File: config.mk
export PLATFORM = ihp-sg13g2
export DESIGN_NAME = uart_tx_scheduler
export DESIGN_NICKNAME = d
export VERILOG_FILES = /design/src/rtl/uart_tx_scheduler.sv
export SDC_FILE = /design/constraint.sdc
export NUM_CORES = 1
export LEC_CHECK = 0
export ABC_AREA = 0
export ABC_CLOCK_PERIOD_IN_PS = 1400
export BUFFER_PORTS_ARGS = -buffer_cell sg13g2_buf_2
export CELL_PAD_IN_SITES_DETAIL_PLACEMENT = 0
export CELL_PAD_IN_SITES_GLOBAL_PLACEMENT = 1
export CORE_MARGIN = 30
export CORE_UTILIZATION = 37
export CTS_CLUSTER_DIAMETER = 40
export DETAILED_ROUTE_END_ITERATION = 6
export PLACE_DENSITY = 0.79
export SLEW_MARGIN = 30
export SYNTH_ARGS = -nofsm -noshare
export SYNTH_HDL_FRONTEND = slang
export SYNTH_SLANG_ARGS = --single-unit
File: constraint.sdc
create_clock -name clk -period 1.4 [get_ports clk]
set_clock_uncertainty 0.2 [all_clocks]
set_input_delay 0.07 -clock clk [delete_from_list [all_inputs] [get_ports clk]]
set_output_delay 0.07 -clock clk [all_outputs]
set_load 0.005 [all_outputs]
File: src/rtl/uart_tx_scheduler.sv
// Round-robin scheduler that shares one UART transmitter among NUM_REQ requesters.
// Optional transmitter-phase timeout is enabled by defining UART_TX_SCHED_TIMEOUT_EN.
module uart_tx_scheduler #(
    parameter int NUM_REQ        = 4,
    parameter int TIMEOUT_CYCLES = 1000000
) (
    input  logic                   clk,
    input  logic                   rst_n,
    input  logic [NUM_REQ-1:0]     req_valid,
    input  logic [32*NUM_REQ-1:0]  req_data,
    output logic [NUM_REQ-1:0]     req_ready,
    input  logic                   tx_busy,
    output logic                   tx_start,
    output logic [31:0]            tx_data,
    output logic [2:0]             grant_id,
    output logic                   sched_busy,
    output logic                   done,
    output logic                   timeout_err
);

    typedef enum logic [1:0] {
        S_IDLE      = 2'd0,
        S_LAUNCH    = 2'd1,
        S_WAIT_BUSY = 2'd2,
        S_WAIT_DONE = 2'd3
    } state_t;

    state_t               r_state;
    logic [2:0]           r_last;
    logic [NUM_REQ-1:0]   r_req_ready;
    logic                 r_tx_start;
    logic [31:0]          r_tx_data;
    logic [2:0]           r_grant_id;
    logic                 r_sched_busy;
    logic                 r_done;
    logic                 r_timeout_err;

`ifdef UART_TX_SCHED_TIMEOUT_EN
    localparam int CNT_W = (TIMEOUT_CYCLES > 1) ? $clog2(TIMEOUT_CYCLES) : 1;
    localparam logic [CNT_W-1:0] TMO_LAST = CNT_W'(TIMEOUT_CYCLES - 1);
    logic [CNT_W-1:0]     r_tmo_cnt;
`endif

    logic [7:0]           w_valid8;
    logic [3:0]           w_pos;
    logic                 w_found;
    logic [2:0]           w_idx;
    logic [NUM_REQ-1:0]   w_onehot;
    logic [31:0]          w_sel_data;

    // Round-robin pick: first valid index at or after last grant + 1, wrapping.
    always_comb begin
        w_valid8               = 8'd0;
        w_valid8[NUM_REQ-1:0]  = req_valid;
        w_found                = 1'b0;
        w_idx                  = 3'd0;
        w_pos                  = 4'd0;
        for (int k = 0; k < NUM_REQ; k++) begin
            w_pos = {1'b0, r_last} + 4'd1 + 4'(k);
            if (w_pos >= 4'(NUM_REQ)) begin
                w_pos = w_pos - 4'(NUM_REQ);
            end else begin
                w_pos = w_pos;
            end
            if (!w_found && w_valid8[w_pos[2:0]]) begin
                w_found = 1'b1;
                w_idx   = w_pos[2:0];
            end else begin
                w_found = w_found;
            end
        end
        w_onehot   = '0;
        w_sel_data = 32'd0;
        for (int i = 0; i < NUM_REQ; i++) begin
            if (3'(i) == w_idx) begin
                w_onehot[i] = 1'b1;
                w_sel_data  = req_data[32*i +: 32];
            end else begin
                w_onehot[i] = 1'b0;
            end
        end
    end

    // Scheduler FSM; all outputs are registered and pulses self-clear each cycle.
    always_ff @(posedge clk or negedge rst_n) begin
        if (!rst_n) begin
            r_state       <= S_IDLE;
            r_last        <= 3'(NUM_REQ - 1);
            r_req_ready   <= '0;
            r_tx_start    <= 1'b0;
            r_tx_data     <= 32'd0;
            r_grant_id    <= 3'd0;
            r_sched_busy  <= 1'b0;
            r_done        <= 1'b0;
            r_timeout_err <= 1'b0;
`ifdef UART_TX_SCHED_TIMEOUT_EN
            r_tmo_cnt     <= '0;
`endif
        end else begin
            r_req_ready   <= '0;
            r_tx_start    <= 1'b0;
            r_done        <= 1'b0;
            r_timeout_err <= 1'b0;
            case (r_state)
                S_IDLE: begin
                    if (w_found) begin
                        r_req_ready  <= w_onehot;
                        r_tx_data    <= w_sel_data;
                        r_grant_id   <= w_idx;
                        r_last       <= w_idx;
                        r_sched_busy <= 1'b1;
                        r_state      <= S_LAUNCH;
                    end
                end
                S_LAUNCH: begin
                    r_tx_start <= 1'b1;
                    r_state    <= S_WAIT_BUSY;
`ifdef UART_TX_SCHED_TIMEOUT_EN
                    r_tmo_cnt  <= '0;
`endif
                end
                S_WAIT_BUSY: begin
                    if (tx_busy) begin
                        r_state   <= S_WAIT_DONE;
`ifdef UART_TX_SCHED_TIMEOUT_EN
                        r_tmo_cnt <= '0;
                    end else if (r_tmo_cnt == TMO_LAST) begin
                        r_timeout_err <= 1'b1;
                        r_sched_busy  <= 1'b0;
                        r_state       <= S_IDLE;
                    end else begin
                        r_tmo_cnt <= r_tmo_cnt + 1'b1;
`endif
                    end
                end
                S_WAIT_DONE: begin
                    if (!tx_busy) begin
                        r_done       <= 1'b1;
                        r_sched_busy <= 1'b0;
                        r_state      <= S_IDLE;
`ifdef UART_TX_SCHED_TIMEOUT_EN
                    end else if (r_tmo_cnt == TMO_LAST) begin
                        r_timeout_err <= 1'b1;
                        r_sched_busy  <= 1'b0;
                        r_state       <= S_IDLE;
                    end else begin
                        r_tmo_cnt <= r_tmo_cnt + 1'b1;
`endif
                    end
                end
                default: begin
                    r_sched_busy <= 1'b0;
                    r_state      <= S_IDLE;
                end
            endcase
        end
    end

    assign req_ready   = r_req_ready;
    assign tx_start    = r_tx_start;
    assign tx_data     = r_tx_data;
    assign grant_id    = r_grant_id;
    assign sched_busy  = r_sched_busy;
    assign done        = r_done;
    assign timeout_err = r_timeout_err;

endmodule

# After elaboration in Yosys (flattened, before gate mapping)
# Index checks and enable logic that the tools add are counted.
# totals
ff_bits,47
in_bits,135
out_inout_bits,43
word_cells,85
# op_classes
n_addsub,8
order_cmp,8
n_eq_ne,9
n_mux,40
n_reduce_logical,12
# op_table
cell,count
$mux 32,4
$mux 3,8
$mux 1,17
$ge 4x3->1 const B,4
$lt 3x4->1 const B,4
$bmux 1 s3,4
$sub 3x3->3 const B,4
$add 4x2->4 const B,2
$mux 4,2
$pmux 2 s4,1
$eq 2x3->1 const A,2
$mux 2,3
$ne 2x2->1 const B,3
$reduce_and 3->1,2
$add 3x1->4 const B,1
$add 4x1->4 const B,1
$eq 2x2->1 const B,2
$eq 1x3->1 const A,1
$logic_and 1x1->1,3
$logic_not 1->1,3
$logic_not 3->1,1
$eq 2x1->1 const B,1
$logic_not 2->1,1
$pmux 1 s2,1
other kinds (2),2

# Depth between registers and ports, before layout
# Gate-level depths: netlist of the first run.
# logic_depth
word_depth,20
mapped_depth,8

# Worst setup path after synthesis of the first run
# No wires, ideal clock.
# synth_path
kind,reg-to-reg
start,register r_last[1]
end,"register r_tx_data[16], in the netlist tx_data[16]"
arrival_time_ns,0.967
path_slack_ns,0.114
stages_incl_launch_ff,9
n_path_buf,3
cell_sequence,dfrbpq_1 buf_8 mux2_1 a22oi_1 o21ai_1 buf_4 buf_8 mux2_1 a21o_1
# synth_between
elab_chain_cells,20
word_cells_on_any_way,47
cone_classes,add/sub (8); order compare (4); eq/ne (3); mux (24); reduce/logical (8)
# synth_lines
item,line,rtl
from (decl),29,logic [2:0] r_last;
from (signal assigned),88,r_last <= 3'(NUM_REQ - 1);
from (signal assigned),110,r_last <= w_idx;
$add 3x1->4 (*),59,"w_pos = {1'b0, r_last} + 4'd1 + 4'(k);"
"parallel branches: the longest is 19 deep, another holds $add 4x1->4",n/a,
to (signal assigned),108,r_tx_data <= w_sel_data;
to (decl),32,logic [31:0] r_tx_data;
# Every way passes the cells marked *. The select of a mux whose other input is x is not followed.
# A chain may end at the register's enable or synchronous reset.

# Worst setup path after layout of the first run
# layout_path
start,register r_last[1]
end,"register r_tx_data[0], in the netlist tx_data[0]"
# The elaborated chain is that of the path after synthesis.

==> results by group, run 1 <==
Synth
  • Sequential-to-total area share from yosys stat: 33.73%
  • Yosys warns: 1
  • Post-Synthesis Cell Area: 6537 sq um
  • Area leader, netlist: dfrbpq_1
  • Post-synth top area share: 33.73%
  • Post-Synthesis Cells: 465
  • Synth area leaders: dfrbpq_1 (34%), nand2b_1 (6.7%), a21o_1 (6.6%)
  • Top FF cell, synth: dfrbpq_1
  • Avg Cell Area, Syn: 14.06 sq um
  • Distinct cell type count after synthesis: 28
  • Flops & latches, synth: 45
  • Post-synth top cells: nand2b_1 (48), nor2_1 (47), and2_1 (45), dfrbpq_1 (45), o21ai_1 (39)
  • Most numerous cell in the Yosys netlist: nand2b_1

GRT
  • Largest net degree at the start of global routing: 9
  • Antenna violations before repair: 0
  • GR Overflow Total: 0
  • GRT Util Overall: 8.480%
  • Global-route wire length before repair: 34.80 mm
  • Vias in the first global route: 4759

STA
  • Max_slew headroom: 88.40%
  • Final Hold Fails: 0
  • Setup TNS after final layout: -0.6851 ns
  • Max-fanout violation count: 0
  • Clock period minus worst slack: 1.449 ns
  • Hold_ws: 0.01395 ns
  • RSZ-0062 raised after global routing: true
  • Fmax: 0.6903 GHz
  • Slew at the pin with the worst max-slew slack: 0.2909 ns
  • Final setup vio count: 28
  • Slew Viols, Final: 0
  • Fin crit share: 103.5%
  • Final WS setup: -0.04863 ns

Placed design
  • Placed cells: 671
  • Port Buffers: 175
  • Setup WS pre-CTS: -0.06976 ns
  • Hpwl dp: 18.58 mm
  • Placed cell areas: 8381 sq um
  • Final GP Congestion: 0.5923

Outcome
  • Outcome: complete, but fails checks
  • Failing checks: negative setup slack

Critical path
  • Crit-path cells: buf_8, nor2b_2, o21ai_1, a221oi_1, buf_2, buf_8, buf_1, nand2b_1, o21ai_1
  • Crit path DAT: 1.35 ns
  • Crit path largest cell delay: 0.22 ns
  • CP bufs+invs: 4
  • Slowest library cell on the worst path: dfrbpq_2
  • Setup CP Type: register to register
  • Startpoint types: register
  • CP Data Required Time: 1.30 ns
  • Critical Path End Type: register
  • Top fanout value on the critical path: 6
  • CP top delay family: buffers and inverters

Final layout
  • Layout Utilization: 60.42%
  • Post-Layout Inst Area: 10590 sq um
  • Final Non-Filler Cells: 806
  • Register area: 2208 sq um
  • Layout cell share with drive strength beyond 1: 31.27%
  • Multi-input logic area: 3765 sq um
  • Nets: 940
  • Number of antenna diodes: 0
  • Area Growth Syn to Fin: 62.00%
  • # fillers: 935

Die
  • Initial core utilization: 37.30%
  • Core footprint: 17530 sq um
  • Rows: 35
  • Die Width: 192.9 um
  • I/O pin cnt: 178
  • Die area: 37220 sq um
  • Chip Height: 192.9 um
  • Tap cells: 0

Route
  • Detailed Routing Iterations Pass 1: 4
  • # DRC: 0
  • Via-per-instance ratio: 5.787
  • WL final: 24.43 mm
  • DR iter-0 viols: 275
  • Routed Antenna Nets: 0
  • DR vias: 4664
  • WL per Instance: 30.31 um

Hold path
  • Worst Hold Class: input pin to register

Pwr
  • Peak supply drop: 9521 uV
  • PwrDens: 639.3 nW/um^2
  • Power, Total: 6.771 mW
  • Leak pwr: 530.2 nW

Clocking
  • Clk slew on worst S/H paths: 0.05 ns
  • Clk sink count: 45
  • TritonCTS clock tree: built
  • Clock Latency Late Sink: 0.23 ns
  • Num CTS Buffers: 9
  • CTS HTree Levels: 3
  • Root Driver: buf_4
  • Max clock buf depth: 2

Run
  • Max Cap Viol: 0
==> final timing paths <==
check,start,to,slack [ns],cells after the start
hold / removal,req_data[89],tx_data[25],0.01,6
min in group asynchronous,rst_n,req_ready[0],0.25,2
setup / recovery,r_last[1],tx_data[0],-0.05,9
max in group asynchronous,rst_n,tx_data[0],0.31,4
setup reg to reg,r_last[1],tx_data[0],-0.05,9
hold reg to reg,r_state[0],req_ready[3],0.11,1
==> sequential cells by signal, indices dropped and copies added (netlist names) <==
| signal | count |
|---|---|
| req_ready | 4 |
| sched_busy | 1 |
| r_last | 2 |
| done | 1 |
| tx_data | 32 |
| grant_id | 2 |
| r_state | 2 |
| tx_start | 1 |
==> cells by family after synthesis <==
kind of cell / Yosys count / share of synthesized area, %
compound gates: 155 / 26.11
buf+inv: 55 / 9.299
flops: 45 / 33.73
mux: 13 / 3.609
other cells: 1 / 0.1110
simple gates: 196 / 27.15
==> worst min-delay path, delay by kind of cell <==
kind,cells,cell delay [ns]
compound gates,4,0.25
buf+inv,1,0.06
simple gates,1,0.04
==> cells in the final DEF (no fill, tap or decap), drive strengths merged <==
master / count
buf: 287
dlygate4sd3: 101
nand2b: 48
nor2: 48
and2: 45
dfrbpq: 45
o21ai: 39
a21oi: 35
a21o: 34
a221oi: 24
a22oi: 23
and3: 22
nand2: 16
mux2: 13
inv: 7
nor2b: 7
or2: 4
nor3: 3
tielo: 2
and4: 1
nor4: 1
nand3b: 1
==> layer usage <==
layer	routed length, um	vias up	global-route usage [%]
Metal1	-	2341	-
Metal2	12260	2154	20.56
Metal3	11130	169	13.88
Metal4	1045	0	0.2172
Metal5	0	-	0
==> power breakdown <==
group | internal (mW) | switching, mW | total [mW]
sequential | 2.37 | 0.173 | 2.55
clock | 0.244 | 0.318 | 0.562
combinational | 2.01 | 1.65 | 3.66
==> repair_timing <==
item,4_1_cts,5_1_grt
endpoints found under the hold margin,42,0
setup endpoints to repair,29,34
hold buffers,101,0
resized for setup,3,37
setup buffers,4,19
pin swaps,2,26
==> layout make-up <==
| class | instances | share of cell area, % |
|---|---|---|
| Inverter | 4 | 0.2227 |
| Tie cell | 2 | 0.1371 |
| Sequential cell | 45 | 20.85 |
| Multi-Input combinational cell | 364 | 35.55 |
| Clock buffer | 9 | 1.234 |
| Timing Repair Buffer | 379 | 41.85 |
| Clock inverter | 3 | 0.1542 |
(Power assumes the default switching activity.)
==> run 2, diff against run 1 <==
--- a/config.mk
+++ b/config.mk
@@ -8,13 +8,12 @@
 export ABC_AREA = 0
 export ABC_CLOCK_PERIOD_IN_PS = 1400
 export BUFFER_PORTS_ARGS = -buffer_cell sg13g2_buf_2
-export CELL_PAD_IN_SITES_DETAIL_PLACEMENT = 0
-export CELL_PAD_IN_SITES_GLOBAL_PLACEMENT = 1
+export CORE_ASPECT_RATIO = 1.2
 export CORE_MARGIN = 30
-export CORE_UTILIZATION = 37
+export CORE_UTILIZATION = 45
 export CTS_CLUSTER_DIAMETER = 40
 export DETAILED_ROUTE_END_ITERATION = 6
-export PLACE_DENSITY = 0.79
+export PLACE_DENSITY = 0.72
 export SLEW_MARGIN = 30
 export SYNTH_ARGS = -nofsm -noshare
 export SYNTH_HDL_FRONTEND = slang
==> run 2 against run 1 <==
Compared with the run above:
- the run still ends with negative setup slack unresolved
- routed wire length shrank 0.61%
- sequential cell count is the same
- worst hold slack gained 0.0082 ns
- utilization grew 14 points
- power shrank 2.4%
- sequential power is essentially flat
- largest cell class unchanged
==> results by group, run 2 (same netlist as run 1, synthesis figures left out) <==
Critical path
  • Setup CP Type: register to register
  • Worst r2r dst: tx_data[6]
  • Crit path launch: r_last[1]
  • R2r setup slk: -0.06 ns (about the same)
  • Startpoint types: register
  • Crit path DAT: 1.38 ns (+0.03 ns)
  • Worst r2r src: r_last[1]
  • Critical Path End Type: register
  • R2R depth: 9 (unchanged)
  • Top fanout value on the critical path: 8 (+2)
  • CP Data Required Time: 1.32 ns (+0.02 ns)

Run
  • Max Cap Viol: 0 (unchanged)

STA
  • Slew Viols, Final: 0 (unchanged)
  • Final WS setup: -0.05910 ns (-0.01047 ns)
  • Final Hold Fails: 0 (unchanged)
  • Max-fanout violation count: 0 (unchanged)
  • Clock period minus worst slack: 1.459 ns (+0.01047 ns)
  • Fin crit share: 104.2% (+0.75 points)
  • Fmax: 0.6854 GHz (-0.72%)
  • Max_slew headroom: 90.44% (+2.0 points)
  • RSZ-0062 raised after global routing: true
  • Setup TNS after final layout: -0.4647 ns (+0.2204 ns)
  • Final setup vio count: 23 (-18%)
  • Slew at the pin with the worst max-slew slack: 0.2398 ns (-0.05110 ns)
  • Hold_ws: 0.02216 ns (+0.008210 ns)

Final layout
  • Number of antenna diodes: 0 (unchanged)
  • Commonest non-fill, non-tap cells in the layout: buf_2 (197), dlygate4sd3_1 (106), nand2b_1 (47), and2_1 (45), dfrbpq_1 (43)
  • Most common cell after layout, fill and taps aside: buf_2
  • Nets: 928 (-1.3%)
  • Register area: 2208 sq um (unchanged)
  • Largest register FFs: 32 (unchanged)
  • # fillers: 662 (-29%)
  • Area Growth Syn to Fin: 59.87%
  • Layout cell share with drive strength beyond 1: 31.36% (+0.095 points)
  • Multi-input logic area: 3763 sq um (about the same)

Die
  • Chip Height: 192.0 um (-0.46%)
  • Core footprint: 14070 sq um (-20%)
  • Tap cells: 0 (unchanged)
  • Rows: 34 (-2.9%)
  • Initial core utilization: 46.48% (+9.2 points)
  • Die Width: 170.0 um (-12%)
  • I/O pin cnt: 178 (unchanged)
  • Die area: 32650 sq um (-12%)

Pwr
  • Switching Fraction: 32.02% (+0.36 points)
  • Leak pwr: 318.6 nW (-40%)
  • Clock network fraction of total power: 8.4% (about the same)
  • P_int: 4.491 mW (-2.9%)
  • Switching power: 2.116 mW (-1.3%)
  • Peak supply drop: 4873 uV (-49%)
  • Reg power frac: 38.8% (+1.2 points)
  • PwrDens: 632.2 nW/um^2 (-1.1%)
  • Combinational Power Share: 52.8% (-1.3 points)

Hold path
  • Hold EP: tx_data[24]
  • Worst Hold Class: input pin to register
  • WHS Path Cells: 6 (unchanged)
  • Min-delay src: req_data[88]

Route
  • # DRC: 0 (unchanged)
  • DR iter-0 viols: 308 (+12%)
  • WL per Instance: 30.58 um (+0.89%)
  • WL final: 24.28 mm (-0.61%)
  • DR vias: 4654 (-0.21%)
  • Routed Antenna Nets: 0 (unchanged)
  • Detailed Routing Iterations Pass 1: 4 (unchanged)
  • Via-per-instance ratio: 5.861 (+1.3%)

Placed design
  • Final GP Congestion: 0.5522 (-6.8%)
  • Port Buffers: 175 (unchanged)
  • Hpwl dp: 17.67 mm (-4.9%)

Clocking
  • Root Driver: buf_4
  • TritonCTS clock tree: built
  • Clk sink count: 45 (unchanged)
  • Clk slew on worst S/H paths: 0.05 ns (about the same)
  • Num CTS Buffers: 9 (unchanged)
  • CTS HTree Levels: 3 (unchanged)
  • Max clock buf depth: 2 (unchanged)
  • Clock Latency Late Sink: 0.24 ns (about the same)

GRT
  • Global-route wire length before repair: 33.93 mm (-2.5%)
  • Antenna violations before repair: 0 (unchanged)
  • Largest net degree at the start of global routing: 9 (unchanged)
  • Vias in the first global route: 4489 (-5.7%)
  • GRT Util Overall: 9.525% (+1.0 points)
  • GR Overflow Total: 0 (unchanged)

Outcome
  • Outcome: complete, but fails checks
  • Failing checks: negative setup slack
run 2: per-stage QoR:
stage | instances | cell area (sq um) | utilization [%] | worst slack [ns] | total power, mW
finish | 794 | 10450 | 74.30 | -0.05910 | 6.607
global route | 794 | 10450 | 74.30 | -0.09377 | 6.973
CTS | 783 | 10180 | 72.39 | 0.01088 | 6.291
detailed placement | 664 | 8274 | 58.82 | -0.05762 | 5.511
global placement | 664 | 8274 | 58.82 | -0.02780 | 5.425
floorplan | 466 | 6545 | - | 0.1143 | 4.505
run 2: repair_timing:
action	CTS	global route
resized for setup	7	31
setup endpoints to repair	30	32
hold buffers	106	0
pin swaps	0	19
setup buffers	1	11
endpoints found under the hold margin	38	0
run 2: how the worst max path moves through the flow:
stage	endpoint	slack, ns	cells past startpoint
after global routing	tx_data[1]	-0.09	8
after global placement	tx_data[19]	-0.03	9
after floorplan	tx_data[16]	0.11	8
after CTS	tx_data[3]	0.01	8
after detailed placement	tx_data[17]	-0.06	8
final	tx_data[6]	-0.06	9
run 2: power by group through the flow:
stage,combinational (mW),sequential (mW),clock [mW]
finish,3.49,2.56,0.558
global route,3.76,2.60,0.618
CTS,3.16,2.55,0.577
detailed placement,2.94,2.57,0
global placement,2.87,2.56,0
floorplan,1.97,2.53,0
run 2: final cells by class:
type | instances | area share, %
multi-input cells | 364 | 36.01
clock buffers | 9 | 1.250
repair buffers | 367 | 41.09
inverters | 4 | 0.2257
flip-flops and latches | 45 | 21.13
clock inverters | 3 | 0.1563
tie cells | 2 | 0.1389
run 2: critical path, cell delays in order, from the launching register on:
cell	delay, ns
dfrbpq_2	0.24
buf_8	0.10
nor2b_2	0.06
o21ai_1	0.08
a221oi_1	0.18
buf_2	0.17
buf_8	0.10
buf_1	0.07
nand2b_1	0.06
o21ai_1	0.08
run 2: layer usage:
metal	global-route usage (%)	wire (um)	up-vias
Metal1	-	-	2317
Metal2	25.42	13130	2141
Metal3	13.17	9558	192
Metal4	0.9883	1587	4
Metal5	0	6	-
==> run 3, diff against run 2 <==
--- a/config.mk
+++ b/config.mk
@@ -9,7 +9,7 @@
 export ABC_CLOCK_PERIOD_IN_PS = 1400
 export BUFFER_PORTS_ARGS = -buffer_cell sg13g2_buf_2
 export CORE_ASPECT_RATIO = 1.2
-export CORE_MARGIN = 30
+export CORE_MARGIN = 20
 export CORE_UTILIZATION = 45
 export CTS_CLUSTER_DIAMETER = 40
 export DETAILED_ROUTE_END_ITERATION = 6
==> constraint.sdc (replaced) <==
create_clock -name clk -period 1.4 [get_ports clk]
set_clock_uncertainty 0.2 [all_clocks]
set_input_delay 0.07 -clock clk [delete_from_list [all_inputs] [get_ports clk]]
set_output_delay 0.07 -clock clk [all_outputs]
set_load 0.1 [all_outputs]
==> run 3 against run 2 <==
Compared with the run above:
- worst setup slack improved by 0.0051 ns
- highest routed layer unchanged
- die area is 21% lower
- register-to-register slack hardly changed
- the run still ends with negative setup slack unresolved
- via count up 1.0%
- critical endpoint unchanged
==> results by group, run 3 (same netlist as run 1, synthesis figures left out) <==
STA
  • RSZ-0062 raised after global routing: true
  • Max-fanout violation count: 0 (unchanged)
  • Final Hold Fails: 0 (unchanged)
  • Final setup vio count: 23 (unchanged)
  • Clock period minus worst slack: 1.454 ns (-0.005114 ns)
  • Hold_ws: 0.01572 ns (-0.006446 ns)
  • Fmax: 0.6878 GHz (+0.35%)
  • Slew at the pin with the worst max-slew slack: 0.2439 ns (+0.004087 ns)
  • Max_slew headroom: 90.27% (-0.16 points)
  • Setup TNS after final layout: -0.5277 ns (-0.06301 ns)
  • Slew Viols, Final: 0 (unchanged)
  • Fin crit share: 103.9% (-0.37 points)
  • Final WS setup: -0.05398 ns (+0.005114 ns)

GRT
  • GRT Metal4 Usage: 0.7968% (-0.19 points)
  • Largest net degree at the start of global routing: 9 (unchanged)
  • Global route hottest layer: Metal2
  • GR Overflow Total: 0 (unchanged)
  • GRT Util Overall: 11.15% (+1.6 points)
  • Vias in the first global route: 4422 (-1.5%)
  • Global-route wire length before repair: 31.66 mm (-6.7%)
  • Metal3 Use GR: 14.53% (+1.4 points)
  • Metal2 Use GR: 31.44% (+6.0 points)
  • Antenna violations before repair: 0 (unchanged)

Critical path
  • Top fanout value on the critical path: 8 (unchanged)
  • Crit-path most repeated cell: o21ai_1
  • Crit path largest cell delay: 0.23 ns (about the same)
  • Crit-path cells: buf_8, nor2b_2, o21ai_1, a221oi_1, buf_4, buf_16, nand2b_1, o21ai_1
  • Crit path DAT: 1.35 ns (-0.03 ns)
  • Critical Path End Type: register
  • CP Data Required Time: 1.29 ns (-0.03 ns)
  • Setup CP Type: register to register
  • CP bufs+invs: 3 (-1)
  • CP top delay family: compound AO/OA/AOI/OAI gates
  • Slowest library cell on the worst path: dfrbpq_2
  • Startpoint types: register

Placed design
  • Placed cell areas: 8243 sq um (-0.37%)
  • Hpwl dp: 15.93 mm (-9.8%)
  • Placed cells: 663 (-0.15%)
  • Port Buffers: 175 (unchanged)
  • Final GP Congestion: 0.5699 (+3.2%)

Route
  • Routed Antenna Nets: 0 (unchanged)
  • Via-per-instance ratio: 5.928 (+1.1%)
  • # DRC: 0 (unchanged)
  • DR iter-0 viols: 306 (-0.65%)
  • WL final: 22.00 mm (-9.4%)
  • Detailed Routing Iterations Pass 1: 4 (unchanged)
  • WL per Instance: 27.74 um (-9.3%)
  • DR vias: 4701 (+1.0%)

Die
  • Tap cells: 0 (unchanged)
  • Die area: 25810 sq um (-21%)
  • Chip Height: 172.0 um (-10%)
  • Rows: 34 (unchanged)
  • Initial core utilization: 46.48% (unchanged)
  • I/O pin cnt: 178 (unchanged)
  • Core footprint: 14070 sq um (unchanged)
  • Die Width: 150.0 um (-12%)

Final layout
  • Area Growth Syn to Fin: 57.65%
  • Layout cell share with drive strength beyond 1: 28.88% (-2.5 points)
  • Register area: 2206 sq um (about the same)
  • Final Non-Filler Cells: 793 (-0.13%)
  • Commonest non-fill, non-tap cells in the layout: buf_2 (191), dlygate4sd3_1 (102), buf_1 (53), nor2_1 (47), nand2b_1 (47)
  • Post-Layout Inst Area: 10310 sq um (-1.4%)
  • Nets: 927 (-0.11%)
  • Most common cell after layout, fill and taps aside: buf_2
  • Number of antenna diodes: 0 (unchanged)
  • Largest register FFs: 32 (unchanged)
  • # fillers: 671 (+1.4%)
  • Multi-input logic area: 3729 sq um (-0.92%)
  • Layout Utilization: 73.27% (-1.0 points)

Pwr
  • Leak pwr: 328.2 nW (+3.0%)
  • Peak supply drop: 12850 uV (+160%)
  • PwrDens: 771.0 nW/um^2 (+22%)

Clocking
  • Clk slew on worst S/H paths: 0.05 ns (about the same)
  • Max clock buf depth: 2 (unchanged)
  • Num CTS Buffers: 9 (unchanged)
  • Clk sink count: 45 (unchanged)
  • Clock Latency Late Sink: 0.23 ns (about the same)
  • TritonCTS clock tree: built
  • CTS HTree Levels: 3 (unchanged)
  • Root Driver: buf_4

Hold path
  • Worst Hold Class: input pin to register

Run
  • Max Cap Viol: 0 (unchanged)

Outcome
  • Failing checks: negative setup slack
  • Outcome: complete, but fails checks
## run 3: layout make-up
cell class / instances / area share [%]
Timing Repair Buffer: 366 / 40.62
Clock buffer: 9 / 1.268
Inverter: 4 / 0.2289
Sequential cell: 45 / 21.41
Clock inverter: 3 / 0.1585
Multi-Input combinational cell: 364 / 36.18
Tie cell: 2 / 0.1408
## run 3: worst paths after layout
path / startpoint / to / slack [ns] / cells after the start
max in group asynchronous: rst_n / tx_data[9] / 0.40 / 4
max reg2reg: r_last[1] / tx_data[6] / -0.05 / 8
min: req_data[93] / tx_data[29] / 0.02 / 6
max: r_last[1] / tx_data[6] / -0.05 / 8
min reg2reg: sched_busy / sched_busy / 0.12 / 1
min in group asynchronous: rst_n / tx_data[25] / 0.26 / 2
## run 3: power breakdown
part | internal, mW | total, mW | switching [mW]
logic | 1.84 | 4.84 | 3.00
clock network | 0.243 | 0.544 | 0.301
registers | 2.37 | 2.56 | 0.187
## run 3: worst register-to-register path, stage by stage (launching register included)
cell and delay [ns]:
dfrbpq_2 0.23, buf_8 0.09, nor2b_2 0.06, o21ai_1 0.07
a221oi_1 0.20, buf_4 0.20, buf_16 0.09, nand2b_1 0.06
o21ai_1 0.12
## run 3: metrics by stage
step | setup WS (ns) | total power [mW]
floorplan | 0.1143 | 5.952
global placement | -0.02661 | 6.863
detailed placement | -0.1144 | 6.957
CTS | -0.01455 | 7.744
global route | -0.1200 | 8.322
finish | -0.05398 | 7.946
## run 3: routing by layer
metal | routed length [um] | share of wire [%] | up-vias
Metal3 | 8358 | 38 | 191
Metal4 | 1429 | 6.5 | 4
Metal2 | 12170 | 55 | 2192
Metal5 | 39 | 0.18 | -
Metal1 | - | - | 2314
## run 3: repair_timing
item,4_1_cts,5_1_grt
hold endpoints to repair,42,1
endpoints found under the setup margin,31,32
gates resized for setup,7,13
setup buffers,4,12
pin swaps,1,6
hold buffers,100,2
